--- config.mk ---
export PLATFORM = ihp-sg13g2
export DESIGN_NAME = sms_sample_pulse_gen_flat
export DESIGN_NICKNAME = d
export VERILOG_FILES = /design/src/rtl/sms_sample_pulse_gen_if.sv /design/src/rtl/sms_sample_pulse_gen.sv /design/src/flat_wrapper.sv
export SDC_FILE = /design/constraint.sdc
export NUM_CORES = 1
export LEC_CHECK = 0
export ABC_CLOCK_PERIOD_IN_PS = 2900
export BUFFER_PORTS_ARGS = -buffer_cell sg13g2_buf_2
export CORE_UTILIZATION = 63
export CTS_BUF_LIST = sg13g2_buf_2
export CTS_CLUSTER_DIAMETER = 150
export CTS_CLUSTER_SIZE = 7
export DETAILED_ROUTE_END_ITERATION = 7
export GPL_ROUTABILITY_DRIVEN = 0
export GPL_TIMING_DRIVEN = 0
export PLACE_DENSITY = 0.88
export SLEW_MARGIN = 10
export SYNTH_ARGS = -nofsm -noshare
export SYNTH_HDL_FRONTEND = slang
export SYNTH_SLANG_ARGS = --single-unit
--- constraint.sdc ---
create_clock -name x -period 2.9 [get_ports x]
set_input_delay 0.58 -clock x [delete_from_list [all_inputs] [get_ports x]]
set_output_delay 0.58 -clock x [all_outputs]
set_load 0.03 [all_outputs]
--- src/rtl/sms_sample_pulse_gen_if.sv ---
// Control/status bundle for the multi-channel sample-pulse generator.
// The master side (timing logic) drives triggers, gates, width and clear;
// the slave side (the generator) returns pulse, busy and overrun per channel.
interface sms_sample_pulse_gen_if #(
  parameter int CHANNELS = 4,
  parameter int CNT_W    = 4
);
  logic [CHANNELS-1:0] trig;
  logic [CHANNELS-1:0] gate;
  logic [CNT_W-1:0]    width;
  logic                clr;
  logic [CHANNELS-1:0] pulse;
  logic [CHANNELS-1:0] busy;
  logic [CHANNELS-1:0] overrun;

  modport master (
    output trig, gate, width, clr,
    input  pulse, busy, overrun
  );

  modport slave (
    input  trig, gate, width, clr,
    output pulse, busy, overrun
  );
endinterface

--- src/rtl/sms_sample_pulse_gen.sv ---
// Multi-channel sample-pulse one-shot. Each channel turns a gated rising
// trigger edge into a registered pulse of run-time width, optionally followed
// by a holdoff window, with optional pulse extension on retrigger and a sticky
// flag for triggers that could not be serviced.
module sms_sample_pulse_gen #(
  parameter int CHANNELS       = 4,
  parameter int CNT_W          = 4,
  parameter int HOLDOFF_CYCLES = 2,
  parameter int RETRIGGER      = 0
) (
  input  logic                 x,
  input  logic                 rst,
  sms_sample_pulse_gen_if.slave bus
);

  typedef enum logic [1:0] {
    IDLE    = 2'd0,
    ACTIVE  = 2'd1,
    HOLDOFF = 2'd2
  } state_t;

  localparam bit RETRIG_EN = (RETRIGGER != 0);
  localparam bit HOLD_EN   = (HOLDOFF_CYCLES != 0);
  localparam logic [CNT_W-1:0] HOLD_LOAD =
    HOLD_EN ? CNT_W'(HOLDOFF_CYCLES - 1) : '0;

  state_t              state_q [CHANNELS];
  state_t              state_d [CHANNELS];
  logic [CNT_W-1:0]    cnt_q   [CHANNELS];
  logic [CNT_W-1:0]    cnt_d   [CHANNELS];
  logic [CHANNELS-1:0] trig_q;
  logic [CHANNELS-1:0] qe;
  logic [CHANNELS-1:0] ov_set;
  logic [CHANNELS-1:0] pulse_q, pulse_d;
  logic [CHANNELS-1:0] busy_q,  busy_d;
  logic [CHANNELS-1:0] ov_q,    ov_d;
  logic [CNT_W-1:0]    width_load;

  // A programmed width of 0 behaves as 1, so the load value is max(width,1)-1.
  assign width_load = (bus.width == '0) ? '0 : bus.width - CNT_W'(1);

  // Qualifying event: rising trigger edge with the gate open in the same cycle.
  assign qe = bus.trig & ~trig_q & bus.gate;

  // Per-channel next-state, counter, pulse/busy and overrun-set decode.
  always_comb begin
    // NOTE: every output of this block gets a default before any branch so no
    // path leaves a value unassigned, which would otherwise infer a latch.
    ov_set  = '0;
    pulse_d = '0;
    busy_d  = '0;
    for (int c = 0; c < CHANNELS; c++) begin
      state_d[c] = state_q[c];
      cnt_d[c]   = cnt_q[c];
      case (state_q[c])
        IDLE: begin
          if (qe[c]) begin
            state_d[c] = ACTIVE;
            cnt_d[c]   = width_load;
          end
        end
        ACTIVE: begin
          if (RETRIG_EN && qe[c]) begin
            // Reload wins over expiry, even on the last pulse cycle.
            cnt_d[c] = width_load;
          end else begin
            ov_set[c] = qe[c];
            if (cnt_q[c] == '0) begin
              if (HOLD_EN) begin
                state_d[c] = HOLDOFF;
                cnt_d[c]   = HOLD_LOAD;
              end else begin
                state_d[c] = IDLE;
              end
            end else begin
              cnt_d[c] = cnt_q[c] - CNT_W'(1);
            end
          end
        end
        HOLDOFF: begin
          ov_set[c] = qe[c];
          if (cnt_q[c] == '0) begin
            state_d[c] = IDLE;
          end else begin
            cnt_d[c] = cnt_q[c] - CNT_W'(1);
          end
        end
        default: begin
          state_d[c] = IDLE;
          cnt_d[c]   = '0;
        end
      endcase
      pulse_d[c] = (state_d[c] == ACTIVE);
      busy_d[c]  = (state_d[c] != IDLE);
    end
    // A new overrun in the same cycle as a clear keeps the flag set.
    ov_d = ov_set | (ov_q & ~{CHANNELS{bus.clr}});
  end

  // State, counters, trigger history and registered outputs.
  always_ff @(posedge x or posedge rst) begin
    if (rst) begin
      for (int c = 0; c < CHANNELS; c++) begin
        state_q[c] <= IDLE;
        cnt_q[c]   <= '0;
      end
      // History resets high so a trigger already asserted at release is not an edge.
      trig_q  <= '1;
      pulse_q <= '0;
      busy_q  <= '0;
      ov_q    <= '0;
    end else begin
      // NOTE: non-blocking assignments here so every register samples the
      // pre-edge values, independent of statement order.
      for (int c = 0; c < CHANNELS; c++) begin
        state_q[c] <= state_d[c];
        cnt_q[c]   <= cnt_d[c];
      end
      trig_q  <= bus.trig;
      pulse_q <= pulse_d;
      busy_q  <= busy_d;
      ov_q    <= ov_d;
    end
  end

  assign bus.pulse   = pulse_q;
  assign bus.busy    = busy_q;
  assign bus.overrun = ov_q;

endmodule
--- src/flat_wrapper.sv ---
// flat-port wrapper written by rule: the top's interface ports become plain ports
module sms_sample_pulse_gen_flat 
#(
  parameter int CHANNELS       = 4,
  parameter int CNT_W          = 4,
  parameter int HOLDOFF_CYCLES = 2,
  parameter int RETRIGGER      = 0
)
  (x, rst, bus_trig, bus_gate, bus_width, bus_clr, bus_pulse, bus_busy, bus_overrun);
  sms_sample_pulse_gen_if #(.CHANNELS(CHANNELS), .CNT_W(CNT_W)) bus_i ();
  input  logic x;
  input  logic rst;
  input wire logic [$bits(bus_i.trig)-1:0] bus_trig;
  input wire logic [$bits(bus_i.gate)-1:0] bus_gate;
  input wire logic [$bits(bus_i.width)-1:0] bus_width;
  input wire logic [$bits(bus_i.clr)-1:0] bus_clr;
  output wire logic [$bits(bus_i.pulse)-1:0] bus_pulse;
  output wire logic [$bits(bus_i.busy)-1:0] bus_busy;
  output wire logic [$bits(bus_i.overrun)-1:0] bus_overrun;
  assign bus_i.trig = bus_trig;
  assign bus_i.gate = bus_gate;
  assign bus_i.width = bus_width;
  assign bus_i.clr = bus_clr;
  assign bus_pulse = bus_i.pulse;
  assign bus_busy = bus_i.busy;
  assign bus_overrun = bus_i.overrun;
  sms_sample_pulse_gen #(.CHANNELS(CHANNELS), .CNT_W(CNT_W), .HOLDOFF_CYCLES(HOLDOFF_CYCLES), .RETRIGGER(RETRIGGER)) u_core (.x(x), .rst(rst), .bus(bus_i));
endmodule
==> qor.yml, run 1 <==
fill_cells: 265
cpMostUsedCell: "buf_1"
holdCritPathClass: "flip-flop to flip-flop"
outcome: "completed"
finalSetupViolations: 0
rows: 19
clock_skew_ns: 0.0112
port_buffers: 26
firstDrtPassIters: 4
core_mm2: 0.00548
avgSynthCellArea_um2: 15.2
fp.dieH_um: 112
drive_gt1_frac: 0.165
clk_path_buf_depth: 2
cp_top_family: "buffers and inverters"
rsz0062_at_grt: "false"
syn-instance-count: 243
arrival_ns: 0.79
clk_pin_slew_ns: 0.06
drv_slew: 0
grt_pass1_vias: 1783
synthTopCellsByArea: "dfrbpq_1 (48%), o21ai_1 (9.3%), nor2_1 (6.1%)"
routed_wl_um: 6180
synth_top_cell_by_area: "dfrbpq_1"
clkLatencyLatePin_ns: 0.25
htree_levels: 3
syn_nets: 258
area_delta_synth_final_pct: 12.1
drt_iter0_drc: 123
synth.top_cell.area_share: 0.477
slowest_delay_ns: 0.20
seq_area_mm2: 0.00176
synth_warnings: 1
tightest_slew_ns: 0.302
grt_usage: 0.0752
synth_top_flop_cell: "dfrbpq_1"
vias: 1797
drv_cap: 0
start_util: 0.675
place_area_mm2: 0.00404
route.detailed.drc: 0
cts_buffers: 9
required_ns: 2.32
cts_setup_buffers: 0
p_per_area_mw_per_mm2: 475
hold_viol_final: 0
cts_tree: "built"
start_kind: "flip-flop"
ys_seq_area_frac: 0.477
holdBufCountCts: 0
grt_max_degree: 9
hpwl_um: 4640
path_cells: "buf_1 > buf_1 > buf_2"
grt_pass1_wl_um: 10500
critPathSlowestCell: "dfrbpq_1"
multi_input_area_mm2: 0.00174
nets: 310
post-route-period-util: 0.473
die_area_mm2: 0.0125
worst_setup_path_end_kind: "output pin"
p_leak_nw: 103
tns_ns: 0
grt-ovfl-total: 0
diodes: 0
via_per_inst: 6.05
critical_path_buf_inv_count: 3
path_max_fanout: 8
period_needed_ns: 1.37
design_area_mm2: 0.00415
drv_fanout: 0
routedWlPerCell_um: 20.8
relSlewSlack: 0.879
clockRootBuffer: "buf_2"
criticalPathCategory: "flip-flop to output pin"
irDropWorstVdd_v: 0.00317
cts.sinks: 36
cts_resized: 0
io_pins: 27
synth.distinct_cells: 29
die_w_um: 112
ant_nets: 0
fmax_ghz: 0.729
grt_antenna_before_repair: 0
ys_ff_latch: 36
nWellTaps: 0
syn-cell-area_mm2: 0.00370
==> final cells by class <==
| class | count | share of cell area |
|---|---|---|
| clock inverters | 4 | 0.00525 |
| clock buffers | 9 | 0.0197 |
| plain buffers | 14 | 0.0332 |
| repair buffers | 41 | 0.0831 |
| flip-flops and latches | 36 | 0.425 |
| multi-input cells | 182 | 0.419 |
| inverters | 11 | 0.0144 |
==> cell usage after synthesis, types with 4 or more instances <==
library cell	count
inv_1	11
nand3b_1	4
nand2b_1	16
dfrbpq_1	36
or2_1	5
a22oi_1	10
a221oi_1	6
a21oi_1	6
nor3_1	7
nor2b_1	23
buf_2	7
nor2_1	31
o21ai_1	38
nand2_1	12
buf_1	5
nand3_1	7
==> per-layer routing <==
layer	track usage	wire (µm)	vias to the layer above
Metal5	0	0	-
Metal1	-	-	972
Metal4	0	146	0
Metal3	0.105	2600	29
Metal2	0.209	3430	796
==> path summary, 6_finish.rpt <==
kind                                       start               endpoint  slack [ns]  depth (start not counted)
max                            u_core.state_q[2]           bus_pulse[2]        1.53                          3
min                        u_core.bus.overrun[2]  u_core.bus.overrun[2]        0.29                          2
max reg2reg                    u_core.state_q[5]        u_core.cnt_q[8]        1.84                          6
min reg2reg                u_core.bus.overrun[2]  u_core.bus.overrun[2]        0.29                          2
max in group asynchronous                    rst     u_core.bus.busy[3]        1.63                          5
min in group asynchronous                    rst        u_core.cnt_q[9]        0.69                          3
==> layout by cell type, fill, tap and decap left out <==
cell,n
nor3_2,1
a22oi_1,10
or3_1,1
and3_1,1
buf_2,42
inv_1,15
and2_1,2
mux2_1,1
a21oi_1,6
nor3_1,7
mux2_2,1
nand2_1,12
a21o_1,2
nand2b_1,16
o21ai_1,38
nor4_2,3
nand3_1,7
nand4_1,1
a221oi_1,6
buf_4,1
nor2_1,31
nor4_1,1
xnor2_1,3
buf_1,20
buf_8,1
nand3b_1,4
dfrbpq_1,36
nor2b_1,23
or2_1,5
==> tightest hold or removal path, cell delays in order (launching register included) <==
cell and delay (ns):
dfrbpq_1 0.19, nand2b_1 0.04, o21ai_1 0.04
==> logic make-up (layout without fill, tap and decap cells) <==
| family | after synthesis | count (layout) | share of synthesized area |
|---|---|---|---|
| simple gates | 115 | 115 | 0.280 |
| xor+xnor | 3 | 3 | 0.0118 |
| compound gates | 62 | 62 | 0.168 |
| mux | 2 | 2 | 0.0103 |
| flops | 36 | 36 | 0.477 |
| buf+inv | 25 | 79 | 0.0535 |
==> power breakdown <==
group | internal (mW) | switching, mW
Combinational | 0.329 | 0.405
Sequential | 0.939 | 0.119
Clock | 0.0652 | 0.113
==> registers in the layout, summed over array words and instances (netlist names) <==
| name | count |
|---|---|
| u_core.state_q | 6 |
| u_core.bus.busy | 4 |
| u_core.cnt_q | 16 |
| u_core.bus.overrun | 4 |
| u_core.trig_q | 4 |
| u_core.bus.pulse | 2 |
==> through the flow <==
stage	util	cells	setup slack [ns]	total power, mW	hold WS [ns]
2_1_floorplan	-	243	1.49	1.61	0.296
3_3_place_gp	0.718	269	1.21	1.75	0.277
3_5_place_dp	0.738	284	1.39	1.79	0.281
4_1_cts	0.757	297	1.52	1.97	0.300
5_1_grt	0.757	297	1.44	2.10	0.320
6_report	0.757	297	1.53	1.97	0.295
Power figures use the tool's default switching activity.
==> run 2: changes to the inputs <==
--- a/config.mk
+++ b/config.mk
@@ -5,16 +5,16 @@
 export SDC_FILE = /design/constraint.sdc
 export NUM_CORES = 1
 export LEC_CHECK = 0
-export ABC_CLOCK_PERIOD_IN_PS = 2900
+export ABC_CLOCK_PERIOD_IN_PS = 1300
 export BUFFER_PORTS_ARGS = -buffer_cell sg13g2_buf_2
-export CORE_UTILIZATION = 63
+export CORE_UTILIZATION = 59
 export CTS_BUF_LIST = sg13g2_buf_2
 export CTS_CLUSTER_DIAMETER = 150
 export CTS_CLUSTER_SIZE = 7
 export DETAILED_ROUTE_END_ITERATION = 7
 export GPL_ROUTABILITY_DRIVEN = 0
 export GPL_TIMING_DRIVEN = 0
-export PLACE_DENSITY = 0.88
+export PLACE_DENSITY = 0.83
 export SLEW_MARGIN = 10
 export SYNTH_ARGS = -nofsm -noshare
 export SYNTH_HDL_FRONTEND = slang
==> constraint.sdc (replaced) <==
create_clock -name x -period 1.3 [get_ports x]
set_input_delay 0.26 -clock x [delete_from_list [all_inputs] [get_ports x]]
set_output_delay 0.26 -clock x [all_outputs]
set_load 0.03 [all_outputs]
==> run 2 against run 1 <==
  * Die area grew 4.6%
  * Routed wire length shrank 2.2%
  * Sequential share of layout area is the same
  * Total power grew 120%
  * Combinational power grew 120%
  * First-iteration DRC count shrank 14%
  * Critical endpoint unchanged
  * Highest routed layer unchanged
  * Worst setup slack lost 1.3 ns
  * Critical path depth is the same
  * Clock-buffer cell count is the same
==> qor.yml, run 2 (synthesized netlist as in run 1, its figures left out) <==
cts_buffers: 9  # unchanged
diodes: 0  # unchanged
drive_gt1_frac: 0.165  # unchanged
drv_cap: 0  # unchanged
cts.sinks: 36  # unchanged
drt_iter0_drc: 106  # -14%
area_delta_synth_final_pct: 12.1  # unchanged
path_max_fanout: 8  # unchanged
vias: 1754  # -2.4%
arrival_ns: 0.79  # about the same
fp.dieH_um: 114  # +2.3%
nets: 310  # unchanged
finalPower_mw: 4.37  # +120%
drv_fanout: 0  # unchanged
clkLatencyLatePin_ns: 0.25  # about the same
port_buffers: 26  # unchanged
drv_slew: 0  # unchanged
clk_pin_slew_ns: 0.06  # about the same
cts_tree: "built"
firstDrtPassIters: 4  # unchanged
finalWorstSetupSlack_ns: 0.250  # -1.28 ns
tightest_slew_ns: 0.303  # +0.000560 ns
routed_wl_um: 6050  # -2.2%
cpMostUsedCell: "buf_1"
critPathSlowestCell: "dfrbpq_1"
io_pins: 27  # unchanged
routedWlPerCell_um: 20.4  # -2.2%
hold_viol_final: 0  # unchanged
p_per_area_mw_per_mm2: 1050  # +120%
holdCritPathClass: "input port to flip-flop"
grt_usage: 0.0697  # -0.00551
start_util: 0.622  # -0.0533
slowest_delay_ns: 0.20  # about the same
dp_slack_ns: 0.127  # -1.26 ns
post-route-util: 0.697  # -0.0598
grt_pass1_vias: 1763  # -1.1%
largest_reg_flops: 16  # unchanged
top_register: "u_core.cnt_q"
rsz0062_at_grt: "false"
grt-ovfl-total: 0  # unchanged
outcome: "completed"
core_mm2: 0.00595  # +8.6%
required_ns: 1.04  # -1.28 ns
grt_max_degree: 9  # unchanged
grt_antenna_before_repair: 0  # unchanged
fmax_ghz: 0.952
criticalPathCategory: "flip-flop to output pin"
nWellTaps: 0  # unchanged
via_per_inst: 5.91  # -2.4%
grt_pass1_wl_um: 9990  # -4.5%
cts_resized: 0  # unchanged
path_cells: "buf_1 > buf_1 > buf_2"
hold_slack_ns: 0.122  # -0.173 ns
clock_skew_ns: 0.00738  # -0.00386 ns
holdBufCountCts: 0  # unchanged
mostFrequentLayoutCell: "buf_2"
tns_ns: 0  # unchanged
clk_path_buf_depth: 2  # unchanged
largestRegisters: "u_core.cnt_q (16), u_core.state_q (6)"
worst_setup_path_end_kind: "output pin"
period_needed_ns: 1.05
ant_nets: 0  # unchanged
rows: 20  # +1
hpwl_um: 4510  # -2.9%
clockRootBuffer: "buf_2"
die_w_um: 114  # +2.3%
post-route-period-util: 0.808
cts_setup_buffers: 0  # unchanged
htree_levels: 3  # unchanged
irDropWorstVdd_v: 0.00944  # +200%
p_leak_nw: 134  # +29%
route.detailed.drc: 0  # unchanged
start_kind: "flip-flop"
die_area_mm2: 0.0130  # +4.6%
relSlewSlack: 0.879  # about the same
finalSetupViolations: 0  # unchanged
final_cell_mix: "buf_2 (42), o21ai_1 (38), dfrbpq_1 (36)"
## run 2: stage by stage
step                std cells  instance area (µm²)
floorplan                 243                 3700
global placement          269                 3940
detailed placement        284                 4040
CTS                       297                 4150
global route              297                 4150
finish                    297                 4150
## run 2: layout make-up
| class | instances | area, µm² |
|---|---|---|
| Fill cell | 297 | 1800 |
| Clock inverter | 4 | 21.8 |
| Sequential cell | 36 | 1760 |
| Inverter | 11 | 59.9 |
| Timing Repair Buffer | 41 | 345 |
| Buffer | 14 | 138 |
| Multi-Input combinational cell | 182 | 1740 |
| Clock buffer | 9 | 81.6 |
## run 2: power breakdown
group	switching, mW	total, mW	internal (mW)
clock	0.250	0.396	0.145
combinational	0.890	1.62	0.734
sequential	0.261	2.35	2.09
## run 2: routing by layer
metal / vias up / wire (µm) / GRT usage
Metal2: 767 / 3240 / 0.175
Metal5: - / 0 / 0
Metal4: 0 / 103 / 0
Metal1: 966 / - / -
Metal3: 21 / 2710 / 0.111
## run 2: worst paths after layout
check | to | slack, ns | depth (start not counted) | startpoint
max | bus_pulse[2] | 0.25 | 3 | u_core.state_q[2]
min | u_core.trig_q[2] | 0.12 | 2 | bus_trig[2]
max reg2reg | u_core.cnt_q[8] | 0.27 | 6 | u_core.state_q[5]
min reg2reg | u_core.bus.overrun[1] | 0.30 | 2 | u_core.bus.overrun[1]
max in group asynchronous | u_core.bus.busy[3] | 0.39 | 5 | rst
min in group asynchronous | u_core.cnt_q[9] | 0.37 | 3 | rst
## run 2: critical path: cells and delay by family (launching register included)
kind	cells	cell delay, ns
buf+inv	3	0.35
flops	1	0.20
==> run 3: changes to the inputs <==
--- a/config.mk
+++ b/config.mk
@@ -5,16 +5,16 @@
 export SDC_FILE = /design/constraint.sdc
 export NUM_CORES = 1
 export LEC_CHECK = 0
-export ABC_CLOCK_PERIOD_IN_PS = 1300
+export ABC_CLOCK_PERIOD_IN_PS = 950
 export BUFFER_PORTS_ARGS = -buffer_cell sg13g2_buf_2
-export CORE_UTILIZATION = 59
+export CORE_UTILIZATION = 53
 export CTS_BUF_LIST = sg13g2_buf_2
 export CTS_CLUSTER_DIAMETER = 150
 export CTS_CLUSTER_SIZE = 7
 export DETAILED_ROUTE_END_ITERATION = 7
 export GPL_ROUTABILITY_DRIVEN = 0
 export GPL_TIMING_DRIVEN = 0
-export PLACE_DENSITY = 0.83
+export PLACE_DENSITY = 0.79
 export SLEW_MARGIN = 10
 export SYNTH_ARGS = -nofsm -noshare
 export SYNTH_HDL_FRONTEND = slang
==> constraint.sdc (replaced) <==
create_clock -name x -period 0.95 [get_ports x]
set_input_delay 0.19 -clock x [delete_from_list [all_inputs] [get_ports x]]
set_output_delay 0.19 -clock x [all_outputs]
set_load 0.03 [all_outputs]
==> run 3 against run 2 <==
  * Via count rose by 3.0%
  * Non-clock buffer count rose by 5
  * Sequential power rose by 38%
  * Cell area rose by 2.4%
  * Hold slack got worse by 0.068 ns
  * Highest routed layer unchanged
  * First-iteration DRC count rose by 18%
  * Clock power rose by 35%
  * Critical path type is now input port to asynchronous set/reset pin
  * Register-to-register slack got worse by 0.21 ns
  * Routed wire length rose by 2.7%
  * Sequential share of layout area fell by 0.83 points
==> qor.yml, run 3 (synthesized netlist as in run 1, its figures left out) <==
start_util: 0.561  # -0.0604
slowest_delay_ns: 0.28  # +0.08 ns
tns_ns: 0  # unchanged
io_pins: 27  # unchanged
routedWlPerCell_um: 20.6  # +1.0%
grt_antenna_before_repair: 0  # unchanged
firstDrtPassIters: 4  # unchanged
clock_skew_ns: 0.00575  # -0.00163 ns
dp_slack_ns: -0.270  # -0.398 ns
path_max_fanout: 8  # unchanged
fmax_ghz: 1.12
worst_setup_path_end_kind: "asynchronous set/reset pin"
drt_iter0_drc: 125  # +18%
p_per_area_mw_per_mm2: 1450  # +37%
die_area_mm2: 0.0141  # +7.8%
post-route-util: 0.644  # -0.0526
post-route-period-util: 0.938
route.detailed.drc: 0  # unchanged
cts.sinks: 36  # unchanged
cts_buffers: 9  # unchanged
fill_cells: 358  # +21%
largest_reg_flops: 16  # unchanged
grt_pass1_vias: 1781  # +1.0%
finalWorstSetupSlack_ns: 0.0585  # -0.192 ns
path_cells: "buf_2 > inv_2 > buf_1 > buf_1 > buf_2"
grt_usage: 0.0652  # -0.00450
arrival_ns: 0.99  # +0.20 ns
largestRegisters: "u_core.cnt_q (16), u_core.state_q (6)"
start_kind: "input port"
routed_wl_um: 6210  # +2.7%
holdCritPathClass: "input port to flip-flop"
relSlewSlack: 0.887  # +0.00828
critPathSlowestCell: "buf_1"
drv_fanout: 0  # unchanged
port_buffers: 26  # unchanged
nWellTaps: 0  # unchanged
design_area_mm2: 0.00425  # +2.4%
place_area_mm2: 0.00404  # -0.13%
clkLatencyLatePin_ns: 0.25  # about the same
irDropWorstVdd_v: 0.0105  # +12%
clk_pin_slew_ns: 0.06  # about the same
htree_levels: 3  # unchanged
mostFrequentLayoutCell: "buf_2"
via_per_inst: 5.98  # +1.3%
required_ns: 1.05  # about the same
fp.dieH_um: 119  # +3.8%
top_register: "u_core.cnt_q"
nets: 315  # +1.6%
die_w_um: 119  # +3.8%
holdBufCountCts: 0  # unchanged
hold_viol_final: 0  # unchanged
drv_slew: 0  # unchanged
cp_top_family: "buffers and inverters"
finalSetupViolations: 0  # unchanged
rsz0062_at_grt: "false"
rows: 21  # +5.0%
ant_nets: 0  # unchanged
hpwl_um: 4640  # +3.0%
final_cell_mix: "buf_2 (49), o21ai_1 (38), dfrbpq_1 (32)"
core_mm2: 0.00659  # +11%
area_delta_synth_final_pct: 14.8
clockRootBuffer: "buf_2"
tightest_slew_ns: 0.282  # -0.0208 ns
diodes: 0  # unchanged
clk_path_buf_depth: 2  # unchanged
criticalPathCategory: "input port to asynchronous set/reset pin"
critical_path_buf_inv_count: 5  # +2
period_needed_ns: 0.892
grt_max_degree: 9  # unchanged
p_leak_nw: 165  # +24%
vias: 1807  # +3.0%
drive_gt1_frac: 0.222  # +0.0569
drv_cap: 0  # unchanged
grt-ovfl-total: 0  # unchanged
cts_tree: "built"
hold_slack_ns: 0.0539  # -0.0680 ns
grt_pass1_wl_um: 10400  # +4.0%
outcome: "completed"
## run 3: worst register-to-register path, delay by kind of cell (launching register included)
kind / cells / stage delay, ns
AO/OA/AOI/OAI: 2 / 0.25
AND/OR/NAND/NOR: 1 / 0.12
buffers and inverters: 2 / 0.20
flip-flops: 1 / 0.20
## run 3: what timing repair did
item                                    4_1_cts  5_1_grt
hold endpoints to repair                      0        0
pin swaps                                     2        2
gates resized for setup                       7       14
setup buffers                                 2        4
endpoints found under the setup margin       22       12
## run 3: through the flow
stage | power, mW | std cells
global route | 6.56 | 302
CTS | 6.04 | 298
global placement | 5.35 | 269
floorplan | 4.90 | 243
detailed placement | 5.47 | 283
finish | 6.16 | 302
## run 3: final cells by class
class,instances,area [µm²],area share
clock buffers,9,81.6,0.0192
inverters,11,61.7,0.0145
plain buffers,14,138,0.0325
repair buffers,46,425,0.100
flip-flops and latches,36,1770,0.417
multi-input cells,182,1750,0.412
clock inverters,4,21.8,0.00513
## run 3: worst paths after layout
path / start / to / slack (ns) / depth (start not counted)
min in group asynchronous: rst / u_core.trig_q[0] / 0.40 / 3
worst max register to register: u_core.state_q[1] / u_core.cnt_q[3] / 0.06 / 5
max in group x: u_core.state_q[2] / bus_pulse[2] / 0.06 / 3
worst min-delay path: bus_trig[0] / u_core.trig_q[0] / 0.05 / 2
worst min register to register: u_core.bus.overrun[1] / u_core.bus.overrun[1] / 0.29 / 2
worst max-delay path: rst / u_core.bus.busy[3] / 0.06 / 5
## run 3: where the power goes
part | switching [mW] | internal, mW
combinational | 1.26 | 1.12
sequential | 0.362 | 2.88
clock | 0.337 | 0.199
## run 3: routing by layer
| layer | vias to the layer above | track usage | wire [µm] |
|---|---|---|---|
| Metal4 | 0 | 0 | 139 |
| Metal3 | 30 | 0.0992 | 2690 |
| Metal2 | 803 | 0.170 | 3380 |
| Metal1 | 974 | - | - |
| Metal5 | - | 0 | 0 |
